**config.mk**
```make
export PLATFORM = asap7
export DESIGN_NAME = calc_sequencer
export DESIGN_NICKNAME = d
export VERILOG_FILES = /design/src/rtl/calc_sequencer.sv
export SDC_FILE = /design/constraint.sdc
export NUM_CORES = 1
export LEC_CHECK = 0
export BUFFER_PORTS_ARGS = -buffer_cell BUFx4_ASAP7_75t_R
export CAP_MARGIN = 10
export CORE_ASPECT_RATIO = 0.9
export CORE_MARGIN = 1
export CORE_UTILIZATION = 45
export CORNER = WC
export DETAILED_ROUTE_END_ITERATION = 6
export GPL_TIMING_DRIVEN = 0
export PLACE_DENSITY = 0.66
export SETUP_SLACK_MARGIN = 15.0
export SYNTH_ARGS = -nofsm -noshare
export SYNTH_HDL_FRONTEND = slang
export SYNTH_SLANG_ARGS = --single-unit
```
**constraint.sdc**
```tcl
# times in ps, capacitances in fF
create_clock -name clk -period 570 [get_ports clk]
set_clock_uncertainty 5 [all_clocks]
set_input_delay 28.5 -clock clk [delete_from_list [all_inputs] [get_ports clk]]
set_output_delay 28.5 -clock clk [all_outputs]
set_load 1 [all_outputs]
```
**src/rtl/calc_sequencer.sv**
```systemverilog
// calc_sequencer: four-function calculator sequencer with shift-add multiply and restoring divide.
module calc_sequencer #(
  parameter int N = 4
) (
  input  logic           clk,
  input  logic           reset,
  input  logic           enter,
  input  logic           clr,
  input  logic [1:0]     op_sel,
  input  logic [N-1:0]   operand_a,
  input  logic [N-1:0]   operand_b,
  output logic           load_a,
  output logic           load_b,
  output logic [2*N-1:0] result,
  output logic           result_valid,
  output logic           negative,
  output logic           error,
  output logic           busy,
  output logic [1:0]     state
);
  typedef enum logic [1:0] {GET_A = 2'b00, GET_B = 2'b01, COMPUTE = 2'b10, DONE = 2'b11} state_t;
  localparam int CW = $clog2(N + 1);
  localparam logic [CW-1:0] LAST = CW'(N);
  state_t         state_q;
  logic [1:0]     op_q;
  logic [CW-1:0]  cnt_q;
  logic [2*N-1:0] acc_q, mcand_q, result_q, acc_d, sum_w, dif_w;
  logic [N-1:0]   mplier_q, rem_q, quo_q, dvs_q, quo_d;
  logic [N:0]     shl_w, rem_d;
  logic           neg_q, err_q, ge_w, fast_w;
  assign sum_w  = (2*N)'(operand_a) + (2*N)'(operand_b);
  assign dif_w  = (2*N)'(operand_a) - (2*N)'(operand_b);
  assign acc_d  = acc_q + (mplier_q[0] ? mcand_q : '0);
  // One restoring-division step: shift in the next dividend bit, subtract if it fits.
  assign shl_w  = {rem_q, quo_q[N-1]};
  assign ge_w   = shl_w >= {1'b0, dvs_q};
  assign rem_d  = ge_w ? shl_w - {1'b0, dvs_q} : shl_w;
  assign quo_d  = {quo_q[N-2:0], ge_w};
  assign fast_w = !op_q[1] || (op_q[0] && operand_b == '0);
  assign load_a = !reset && !clr && enter && (state_q == GET_A || state_q == DONE);
  assign load_b = !reset && !clr && enter && state_q == GET_B;
  assign result       = result_q;
  assign negative     = neg_q;
  assign error        = err_q;
  assign busy         = state_q == COMPUTE;
  assign result_valid = state_q == DONE;
  assign state        = state_q;
  always_ff @(posedge clk or posedge reset) begin
    if (reset) begin
      state_q  <= GET_A;
      op_q     <= '0;
      cnt_q    <= '0;
      acc_q    <= '0;
      mcand_q  <= '0;
      mplier_q <= '0;
      rem_q    <= '0;
      quo_q    <= '0;
      dvs_q    <= '0;
      result_q <= '0;
      neg_q    <= 1'b0;
      err_q    <= 1'b0;
    end else if (clr) begin
      state_q  <= GET_A;
      cnt_q    <= '0;
      result_q <= '0;
      neg_q    <= 1'b0;
      err_q    <= 1'b0;
    end else begin
      case (state_q)
        GET_A: if (enter) state_q <= GET_B;
        GET_B: if (enter) begin
          op_q    <= op_sel;
          cnt_q   <= '0;
          state_q <= COMPUTE;
        end
        COMPUTE: if (cnt_q == '0) begin
          cnt_q    <= CW'(1);
          acc_q    <= '0;
          mcand_q  <= (2*N)'(operand_a);
          mplier_q <= operand_b;
          rem_q    <= '0;
          quo_q    <= operand_a;
          dvs_q    <= operand_b;
          // Add, subtract and divide-by-zero finish on the operand-read cycle.
          if (fast_w) begin
            result_q <= op_q[1] ? '1 : op_q[0] ? dif_w : sum_w;
            neg_q    <= op_q == 2'b01 && operand_a < operand_b;
            err_q    <= op_q[1];
            state_q  <= DONE;
          end
        end else begin
          acc_q    <= acc_d;
          mcand_q  <= mcand_q << 1;
          mplier_q <= mplier_q >> 1;
          rem_q    <= rem_d[N-1:0];
          quo_q    <= quo_d;
          cnt_q    <= cnt_q + CW'(1);
          if (cnt_q == LAST) begin
            result_q <= op_q[0] ? {rem_d[N-1:0], quo_d} : acc_d;
            state_q  <= DONE;
          end
        end
        DONE: if (enter) begin
          neg_q   <= 1'b0;
          err_q   <= 1'b0;
          state_q <= GET_B;
        end
        default: state_q <= GET_A;
      endcase
    end
  end
endmodule

```
; Word level (Yosys, flattened, before mapping)
; Cells that the tools add are included.
[classes]
n_addsub = 5
magnitude_cmp = 2
n_eq_ne = 13
n_mux = 35
bitwise_logic = 1
n_reduce_logical = 26
[ops]
columns = cell, count
row1 = $mux 8, 11
row2 = $mux 4, 4
row3 = $mux 2, 6
row4 = $mux 3, 3
row5 = $ne 3x3->1 const B, 3
row6 = $reduce_and 3->1, 3
row7 = $reduce_bool 3->1, 3
row8 = $add 8x8->8, 1
row9 = $reduce_and 4->1, 2
row10 = $mux 1, 7
row11 = $logic_and 1x1->1, 6
row12 = $ne 3x2->1 const B, 2
row13 = $pmux 2 s3, 1
row14 = $pmux 3 s2, 1
row15 = $add 4x4->5, 1
row16 = $ge 5x4->1, 1
row17 = $sub 4x4->5, 1
row18 = $eq 2x1->1 const B, 2
row19 = $eq 2x2->1 const B, 2
row20 = $logic_not 4->1, 1
row21 = $lt 4x4->1, 1
row22 = $ne 4x2->1 const B, 1
row23 = $ne 4x4->1 const B, 1
row24 = $pmux 1 s2, 2
row25 = 12 further kinds, 16
[word_totals]
reg_bits = 49
input_bits = 14
out_inout_bits = 16
word_cells = 94

; Longest topological paths before layout
; Gate-level depths: netlist (run 1).
[depth]
word_depth = 7
ltp_mapped = 10
ltp_nobuf = 9

; Worst setup path before layout (run 1)
; No wires, ideal clock.
[synth_path]
kind = reg2reg
from = register dvs_q[1]
to = register result_q[6], in the netlist result[6]
setup_time_ps = 10.6
t_arrival_ps = 464.6
required_time_ps = 554.4
path_slack_ps = 89.8
path_stages_with_launch = 8
n_path_buf = 1
synth_period_minus_slack_ps = 480.2
cell_sequence = DFFASRHQNx1 -> INVx1 -> AO22x1 -> AO33x2 -> OR5x1 -> AO21x1 -> OA211x2 -> BUFx6f
[synth_via]
elab_chain_len = 7
elab_cells_between_ends = 8
cone_classes = add/sub: 1 / order compare: 1 / mux: 6
[synth_lines]
columns = item, line
row1 = start: declaration, 28  ; logic [N-1:0] mplier_q, rem_q, quo_q, dvs_q, quo_d;
row2 = start signal: assignment, 83  ; dvs_q <= operand_b;
row3 = $sub 4x4->4 or $ge 5x4->1 (tied branches), "37, 36"
row4 = $mux 4 *, 37  ; assign rem_d = ge_w ? shl_w - {1'b0, dvs_q} : shl_w;
row5 = $mux 8 *, 99  ; result_q <= op_q[0] ? {rem_d[N-1:0], quo_d} : acc_d;
row6 = $mux 8 *, 98  ; if (cnt_q == LAST) begin
row7 = $mux 8 *, 76  ; COMPUTE: if (cnt_q == '0) begin
row8 = $mux 8 *, 69  ; case (state_q)
row9 = $mux 8 *, 62  ; end else if (clr) begin
row10 = end signal: assignment, 86  ; result_q <= op_q[1] ? '1 : op_q[0] ? dif_w : sum_w;
row11 = end signal: assignment, 99
row12 = end: declaration, 27  ; logic [2*N-1:0] acc_q, mcand_q, result_q, acc_d, sum_w, dif_w;
; Mark *: on every way between the ends. The rest lies on a longest branch, timed or not. The select of a mux whose other input is x is not followed.
; A chain may end at the register's enable or synchronous reset.

; Final worst setup path (run 1)
; Same ends and word-level chain as after synthesis.

==> results of run 1 <==
## cells in the mapped netlist, types with 2 or more instances
library cell	n	area, um2
DFFASRHQNx1	49	18.57
INVx1	47	2.056
AO21x1	33	2.887
NAND2x1	28	2.449
BUFx2	26	1.895
OA211x2	19	2.216
OA21x2	19	1.939
OR3x1	19	1.662
NOR2x1	18	1.575
OAI21x1	18	2.100
XNOR2x2	16	2.566
AND2x2	14	1.225
OR2x2	12	1.050
AOI21x1	11	1.283
OR4x1	11	1.123
AND3x1	9	0.7873
OAI22x1	9	1.312
AND5x1	8	0.9331
BUFx3	8	0.6998
OR5x1	8	0.9331
AND4x1	7	0.7144
AO22x1	7	0.9185
AO221x1	6	0.8748
AO32x1	6	0.6998
INVx2	6	0.3499
FAx1	5	1.021
NAND3x1	5	0.8019
OA31x2	5	1.094
BUFx6f	4	0.5832
NOR3x1	4	0.6415
XOR2x2	4	0.6415
AO211x2	3	0.6998
AOI211x1	2	0.3499
OA33x2	2	0.2916
## power by group through the flow
stage               sequential (mW)  combinational [mW]  clock (mW)
floorplan                     0.129               0.275           0
global placement              0.132               0.314           0
detailed placement            0.133               0.318           0
CTS                           0.130               0.320      0.0461
global route                  0.132               0.336      0.0483
finish                        0.130               0.323      0.0453
## stage by stage
stage | total power, mW | instance area (um2) | cells | setup slack, ps
after floorplan | 0.4040 | 62.11 | 504 | 89.78
after global placement | 0.4463 | 67.40 | 613 | 62.76
after detailed placement | 0.4510 | 67.94 | 615 | 59.12
after CTS | 0.4965 | 69.43 | 632 | 57.78
after global routing | 0.5168 | 69.50 | 633 | 43.55
final | 0.4982 | 69.50 | 633 | 56.65
## kinds of logic (layout without fill, tap and decap cells)
logic type	count (synthesis)	after routing	share of synthesized area (%)
AO/OA/AOI/OAI	145	145	29.08
flip-flops	49	49	30.95
adder cells (fa/ha/maj)	6	6	1.919
AND/OR/NAND/NOR	144	144	23.32
XOR/XNOR	20	20	5.345
other	1	49	0.07289
buffers and inverters	91	140	9.305
## metal layers
metal	global-route usage (%)	share of wire, %
M2	23.50	39
M4	2.062	9.6
M3	18.19	49
M6	0	0
M5	2.117	2.5
M7	0	0
## final cells by class
type | count | area share (%)
multi-input combinational | 315 | 51.52
sequential | 49 | 26.73
timing repair buffer | 41 | 6.063
buffer | 38 | 4.573
inverter | 53 | 3.482
tap | 80 | 3.356
tie | 49 | 3.084
clock buffer | 7 | 1.091
clock inverter | 1 | 0.1049
## worst max-delay path, stage by stage (launching register included)
cell and delay (ps):
DFFASRHQNx1 130, INVx1 54, AO22x1 57, AO33x2 67, OR5x1 81, AO21x1 37, OA211x2 57, BUFx6f 27
## state kept, by name (all words and copies together), names as in the netlist, 3 cells and up
| name | cells |
|---|---|
| dvs_q | 4 |
| acc_q | 8 |
| result | 8 |
| mplier_q | 4 |
| cnt_q | 3 |
| mcand_q | 8 |
| rem_q | 4 |
| quo_q | 4 |
## path summary, 6_finish.rpt
| check | start | endpoint | slack (ps) |
|---|---|---|---|
| setup / recovery | dvs_q[1] | result[6] | 57 |
| max in group asynchronous | reset | mcand_q[3] | 448 |
| min in group asynchronous | reset | quo_q[2] | 18 |
| setup reg to reg | dvs_q[1] | result[6] | 57 |
| hold / removal | op_sel[0] | op_q[0] | 4 |
| hold reg to reg | error | error | 77 |
## timing repair
item                      4_1_cts  5_1_grt
hold endpoints to repair       17        1
setup buffers                   0        0
hold buffers                    9        1
==> flow_summary.json, run 1 <==
{
  "status": "complete, no violations",
  "regArea_um2": 18.57,
  "firstDrtPassIters": 4,
  "ys.flop_type": "DFFASRHQNx1",
  "drt-m2-wl_um": 536,
  "finalCritPeriodShare_pct": 90.06,
  "cts-htree-levels": 2,
  "path_clk_slew_ps": 39,
  "drcViolationCount": 0,
  "yosysUniqueCellTypes": 42,
  "max-slew-margin-rel_pct": 50.70,
  "leakagePower_nw": 749.3,
  "p_per_area_nw_per_um2": 7168,
  "fp-row-count": 40,
  "clockBufferDepth": 2,
  "wl_m3_um": 671,
  "cts_buffers": 5,
  "startpoint_type": "flop",
  "fmaxAchievable_mhz": 1948,
  "n_antenna_cell": 0,
  "power_frac_seq_pct": 26.1,
  "hold_viol": 0,
  "core_area_um2": 130.6,
  "nNetsFinal": 571,
  "wl_per_cell_um": 2.171,
  "fin_util_pct": 53.20,
  "grt_pass1_wl_um": 2167,
  "postSynthCellCount": 456,
  "worstSetupPathType": "flop to flop",
  "cts_tree": "done",
  "die_h_um": 12.96,
  "grt_pass1_vias": 4195,
  "layout-drive-gt1-share_pct": 35.08,
  "layout_common_cells": "DFFASRHQNx1 (49), TIEHIx1 (49), INVx1 (46)",
  "nFillCells": 687,
  "rr_worst_depth": 7,
  "min_path_type": "input pin to flop",
  "viasPerCell": 7.551,
  "p_comb_share_pct": 64.8,
  "synthArstFlopShare_pct": 100.0,
  "routed_wl_um": 1374,
  "drv_slew": 0,
  "min_path_cells": 3,
  "finalSetupViolCount": 0,
  "root_buffer": "BUFx4",
  "ys_seq_elements": 49,
  "die_w_um": 14.17,
  "syn_avg_cell_area_um2": 0.1316,
  "required_ps": 654,
  "p_clk_share_pct": 9.1,
  "multiInputGateArea_um2": 35.81,
  "clkLatencyLatePin_ps": 89,
  "hpwl_um": 1057,
  "via_count": 4780,
  "die_area_um2": 183.6,
  "gp_congestion": 0.5712,
  "swShare_pct": 44.04,
  "area_growth_syn_to_layout_pct": 15.82,
  "grt-ovfl-total": 0,
  "p_int_mw": 0.2780,
  "start_util_pct": 45.94,
  "worst_pin_slew_ps": 157.8,
  "grt_max_degree": 21,
  "clkSinkCount": 49,
  "cp-end-kind": "flop",
  "first_iter_violations": 148,
  "port_buffers": 29,
  "dr_wl_m4_um": 132,
  "yosysWarnings": 1,
  "synth_area_um2": 60.01,
  "drv_cap": 0,
  "tns_ps": 0,
  "ant_nets": 0,
  "critPathArrivalTime_ps": 597,
  "pin_count": 30,
  "crit_fanout": 6,
  "switchingPower_mw": 0.2194,
  "postCtsResizedCells": 0,
  "finalWorstPathRequiredPeriod_ps": 513.3,
  "synth.yosys.seq_area_share_pct": 30.95,
  "grt_use_total_pct": 9.368,
  "ir_drop_mv": 2.290,
  "whs_ps": 3.837,
  "rsz0062_at_grt": "false"
}
No activity file was read; power rests on OpenSTA's default activity.
==> run 2, diff against run 1 <==
--- a/config.mk
+++ b/config.mk
@@ -9,11 +9,11 @@
 export CAP_MARGIN = 10
 export CORE_ASPECT_RATIO = 0.9
 export CORE_MARGIN = 1
-export CORE_UTILIZATION = 45
+export CORE_UTILIZATION = 55
 export CORNER = WC
 export DETAILED_ROUTE_END_ITERATION = 6
 export GPL_TIMING_DRIVEN = 0
-export PLACE_DENSITY = 0.66
+export PLACE_DENSITY = 0.77
 export SETUP_SLACK_MARGIN = 15.0
 export SYNTH_ARGS = -nofsm -noshare
 export SYNTH_HDL_FRONTEND = slang
==> constraint.sdc (replaced) <==
# times in ps, capacitances in fF
create_clock -name clk -period 650 [get_ports clk]
set_clock_uncertainty 5 [all_clocks]
set_input_delay 32.5 -clock clk [delete_from_list [all_inputs] [get_ports clk]]
set_output_delay 32.5 -clock clk [all_outputs]
set_load 1 [all_outputs]
==> run 2 against run 1 <==
Register-to-register slack improved by 79 ps. Routed wire length fell by 3.6%. Clock-buffer cell count down 1. Non-clock buffer count down 1. Flip-flop and latch count unchanged. Hold slack improved by 6.4 ps.
==> flow_summary.json, run 2 (synthesized netlist as in run 1, its figures left out) <==
{
  "path_cells": "INVx1 > AO22x1 > AO33x2 > OR5x1 > AO21x1 > OA211x2 > BUFx6f",
  "core_area_um2": 106.6,
  "rsz0062_at_grt": "false",
  "swShare_pct": 44.29,
  "holdPathEnd": "op_q[1]",
  "root_buffer": "BUFx4",
  "grt_pass1_vias": 4415,
  "ff2ff_setup_slack_ps": 136,
  "wl_per_cell_um": 2.122,
  "drcViolationCount": 0,
  "cts_tree": "done",
  "finalCritPeriodShare_pct": 79.12,
  "clockBufferDepth": 2,
  "min_from": "op_sel[1]",
  "clkLatencyLatePin_ps": 86,
  "crit_fanout": 6,
  "die_area_um2": 154.9,
  "fin_cells": 624,
  "dpl-instance-area_um2": 67.68,
  "p_clk_share_pct": 8.4,
  "whs_ps": 10.25,
  "drv_cap": 0,
  "cts-htree-levels": 2,
  "fp-row-count": 36,
  "cp-end-kind": "flop",
  "startpoint_type": "flop",
  "worstSetupPathType": "flop to flop",
  "grt_pass1_wl_um": 2120,
  "rr_worst_depth": 7,
  "die_w_um": 13.01,
  "tns_ps": 0,
  "via_count": 4783,
  "grt-ovfl-total": 0,
  "cts_buffers": 5,
  "area_growth_syn_to_layout_pct": 15.14,
  "reg2reg_to": "result[6]",
  "drv_slew": 0,
  "hpwl_um": 1016,
  "port_buffers": 29,
  "cp_slowest_cell": "DFFASRHQNx1",
  "clkSinkCount": 49,
  "dp.cells": 607,
  "layout_common_cells": "DFFASRHQNx1 (49), TIEHIx1 (49), INVx1 (46)",
  "cpPeakStageDelay_ps": 131,
  "grt_max_degree": 22,
  "first_iter_violations": 101,
  "status": "complete, no violations",
  "crit_buf_inv": 2,
  "n_antenna_cell": 0,
  "r2r_start": "dvs_q[1]",
  "ir_drop_mv": 3.524,
  "switchingPower_mw": 0.1917,
  "startpoint": "dvs_q[1]",
  "gp_congestion": 0.5853,
  "fmaxAchievable_mhz": 1944,
  "required_ps": 734,
  "start_util_pct": 56.32,
  "ant_nets": 0,
  "finalWorstPathRequiredPeriod_ps": 514.3,
  "worst_pin_slew_ps": 154.5,
  "max-slew-margin-rel_pct": 51.72,
  "layout-drive-gt1-share_pct": 34.96,
  "postCtsResizedCells": 0,
  "hold_viol": 0,
  "p_comb_share_pct": 65.2,
  "path_clk_slew_ps": 44,
  "critPathTopFamily": "compound AO/OA/AOI/OAI gates",
  "grt_use_total_pct": 10.70,
  "routed_wl_um": 1324,
  "firstDrtPassIters": 5,
  "p_per_area_nw_per_um2": 6264,
  "cp.depth": 7,
  "power_frac_seq_pct": 26.4,
  "min_path_cells": 3,
  "nNetsFinal": 570,
  "die_h_um": 11.91,
  "pin_count": 30,
  "finalSetupViolCount": 0,
  "leakagePower_nw": 746.2,
  "final_cell_area_um2": 69.09,
  "p_int_mw": 0.2404,
  "min_path_type": "input pin to flop",
  "critPathArrivalTime_ps": 599,
  "viasPerCell": 7.665
}
-- run 2: cell count changes in the layout (fill, tap and decap cells not counted), sizes merged --
cell,change
BUF,-2
INV,+1
-- run 2: worst max-delay path by stage --
stage | end
final | result[6]
after detailed placement | result[6]
after global routing | result[6]
after global placement | result[6]
after CTS | result[6]
after floorplan | result[6]
-- run 2: stage by stage --
| step | power, mW | util [%] | setup WS (ps) |
|---|---|---|---|
| after CTS | 0.4310 | 64.85 | 138.3 |
| after global routing | 0.4488 | 64.85 | 119.3 |
| after global placement | 0.3894 | 63.04 | 145.9 |
| final | 0.4328 | 64.85 | 135.7 |
| after detailed placement | 0.3942 | 63.52 | 140.6 |
| after floorplan | 0.3544 | - | 169.8 |
-- run 2: cell type report --
| cell class | instances | area, um2 |
|---|---|---|
| fillers | 564 | 37.46 |
| flip-flops and latches | 49 | 18.57 |
| plain buffers | 38 | 3.178 |
| inverters | 53 | 2.420 |
| clock buffers | 6 | 0.5832 |
| well taps | 72 | 2.100 |
| multi-input cells | 315 | 35.81 |
| repair buffers | 40 | 4.112 |
| tie cells | 49 | 2.143 |
| clock inverters | 2 | 0.1750 |
-- run 2: routing by layer --
| layer | GRT usage (%) | vias up | wire length, um |
|---|---|---|---|
| M7 | 0 | - | 0 |
| M6 | 0 | 0 | 0 |
| M5 | 1.666 | 0 | 31 |
| M4 | 1.489 | 37 | 127 |
| M3 | 22.97 | 325 | 691 |
| M2 | 25.58 | 2660 | 473 |
| M1 | - | 1761 | - |
-- run 2: repair_timing --
action	4_1_cts	5_1_grt
endpoints found under the hold margin	17	0
setup buffers	0	0
hold buffers	9	0
-- run 2: power by group through the flow --
stage                     combinational [mW]  clock (mW)  sequential [mW]
after CTS                              0.280      0.0371            0.114
after floorplan                        0.241           0            0.113
after detailed placement               0.278           0            0.116
final                                  0.282      0.0364            0.114
after global routing                   0.294      0.0389            0.116
after global placement                 0.274           0            0.116
-- run 2: worst min-delay path: cells and delay by family --
kind	cells	cell delay, ps
buffers and inverters	2	60
AO/OA/AOI/OAI	1	35
==> run 3, diff against run 2 <==
==> constraint.sdc (replaced) <==
# times in ps, capacitances in fF
create_clock -name clk -period 535 [get_ports clk]
set_clock_uncertainty 5 [all_clocks]
set_input_delay 26.75 -clock clk [delete_from_list [all_inputs] [get_ports clk]]
set_output_delay 26.75 -clock clk [all_outputs]
set_load 1 [all_outputs]
==> run 3 against run 2 <==
Critical path depth is 1 higher. Final cell count is 0.32% higher. Sequential share of layout area is 0.057 points lower. Critical path type unchanged. Largest cell class unchanged. Highest routed layer unchanged.
==> flow_summary.json, run 3 (synthesized netlist as in run 1, its figures left out) <==
{
  "status": "complete, no violations",
  "finalWorstPathRequiredPeriod_ps": 504.3,
  "multiInputGateArea_um2": 35.81,
  "finalSetupViolCount": 0,
  "rr_worst_depth": 8,
  "grt_max_degree": 22,
  "drt-m2-wl_um": 491,
  "cts-htree-levels": 2,
  "min_from": "op_sel[1]",
  "start_util_pct": 56.32,
  "min_path_type": "input pin to flop",
  "fin_util_pct": 64.98,
  "nFillCells": 567,
  "wl_per_cell_um": 2.123,
  "core_area_um2": 106.6,
  "ir_drop_mv": 4.481,
  "die_area_um2": 154.9,
  "gp_congestion": 0.5853,
  "routed_wl_um": 1329,
  "path_clk_slew_ps": 44,
  "fmaxAchievable_mhz": 1983,
  "max-slew-margin-rel_pct": 52.35,
  "grt_use_total_pct": 10.70,
  "power_mw": 0.5283,
  "grt_pass1_wl_um": 2120,
  "p_per_area_nw_per_um2": 7630,
  "wl_m3_um": 692,
  "fp-row-count": 36,
  "leakagePower_nw": 748.2,
  "grt-ovfl-total": 0,
  "grt_pass1_vias": 4415,
  "n_antenna_cell": 0,
  "crit_fanout": 7,
  "hold_viol": 0,
  "finalCritPeriodShare_pct": 94.27,
  "critPathArrivalTime_ps": 561,
  "drcViolationCount": 0,
  "drv_slew": 0,
  "viasPerCell": 7.612,
  "required_ps": 592,
  "first_iter_violations": 110,
  "cts_tree": "done",
  "regArea_um2": 18.57,
  "layout-drive-gt1-share_pct": 35.20,
  "via_count": 4765,
  "holdPathEnd": "op_q[1]",
  "ff2ff_setup_slack_ps": 31,
  "min_path_cells": 3,
  "clockBufferDepth": 2,
  "timing.final.ws_setup_ps": 30.66,
  "rsz0062_at_grt": "false",
  "clkLatencyLatePin_ps": 85,
  "drv_cap": 0,
  "die_w_um": 13.01,
  "cp_slowest_cell": "DFFASRHQNx1",
  "pin_count": 30,
  "worstSetupPathType": "flop to flop",
  "reg2reg_to": "result[3]",
  "clkSinkCount": 49,
  "path_cells": "XNOR2x2 > OR4x1 > OA22x2 > BUFx2 > XNOR2x2 > OAI21x1 > AO32x1 > BUFx2",
  "ant_nets": 0,
  "cp-end-kind": "flop",
  "layout_common_cells": "DFFASRHQNx1 (49), TIEHIx1 (49), INVx1 (46)",
  "dr_wl_m4_um": 113,
  "startpoint_type": "flop",
  "port_buffers": 29,
  "tns_ps": 0,
  "firstDrtPassIters": 4,
  "nNetsFinal": 572,
  "worst_pin_slew_ps": 152.5,
  "cpPeakStageDelay_ps": 127,
  "area_growth_syn_to_layout_pct": 15.38,
  "die_h_um": 11.91,
  "r2r_start": "mcand_q[1]",
  "dp_worst_setup_slack_ps": 25.55,
  "root_buffer": "BUFx4",
  "hpwl_um": 1016,
  "cts_buffers": 5
}
run 3: changes by cell type in the layout (fill, tap and decap cells not counted), sizes merged:
cell and change:
BUF +2
run 3: worst max-delay path by stage:
stage	slack, ps	cells after the start	from	endpoint
after floorplan	55	7	dvs_q[1]	result[6]
after global placement	31	7	dvs_q[1]	result[6]
after detailed placement	26	7	dvs_q[1]	result[6]
after CTS	23	7	dvs_q[1]	result[6]
after global routing	17	8	acc_q[3]	result[6]
final	31	8	mcand_q[1]	result[3]
run 3: layer usage:
metal  up-vias  GRT usage [%]  share of wire (%)
M6           0              0                  0
M5           0          1.666                2.4
M3         309          22.97                 52
M1        1765              -                  -
M7           -              0                  0
M4          39          1.489                8.5
M2        2652          25.58                 37
run 3: power by group:
part / internal, mW / switching (mW)
sequential: 0.113 / 0.0253
combinational: 0.164 / 0.180
clock: 0.0162 / 0.0284
run 3: through the flow:
stage / hold slack, ps / instance area, um2 / cells
after CTS: 3.201 / 69.09 / 624
after floorplan: 26.28 / 62.11 / 504
after global placement: 73.96 / 67.17 / 605
after global routing: 1.330 / 69.24 / 626
after detailed placement: 62.62 / 67.68 / 607
final: 3.510 / 69.24 / 626
run 3: layout make-up:
class | instances | share of cell area [%]
Multi-Input combinational cell | 315 | 51.72
Sequential cell | 49 | 26.83
Timing Repair Buffer | 42 | 6.149
Buffer | 38 | 4.590
Inverter | 53 | 3.495
Tie cell | 49 | 3.095
Tap cell | 72 | 3.032
Clock buffer | 6 | 0.8423
Clock inverter | 2 | 0.2527
run 3: critical path, delay by kind of cell, from the launching register on:
family	cells	cell delay (ps)
buffers and inverters	2	73
DFF	1	127
xor gates and xnor gates	2	121
and+or+nand+nor	1	58
AOI/OAI and AO/OA	3	95
run 3: what timing repair did:
| item | 4_1_cts | 5_1_grt |
|---|---|---|
| setup buffers | 0 | 2 |
| gates resized for setup | 0 | 0 |
| endpoints found under the setup margin | 0 | 1 |
| hold endpoints to repair | 17 | 0 |
| hold buffers | 9 | 0 |
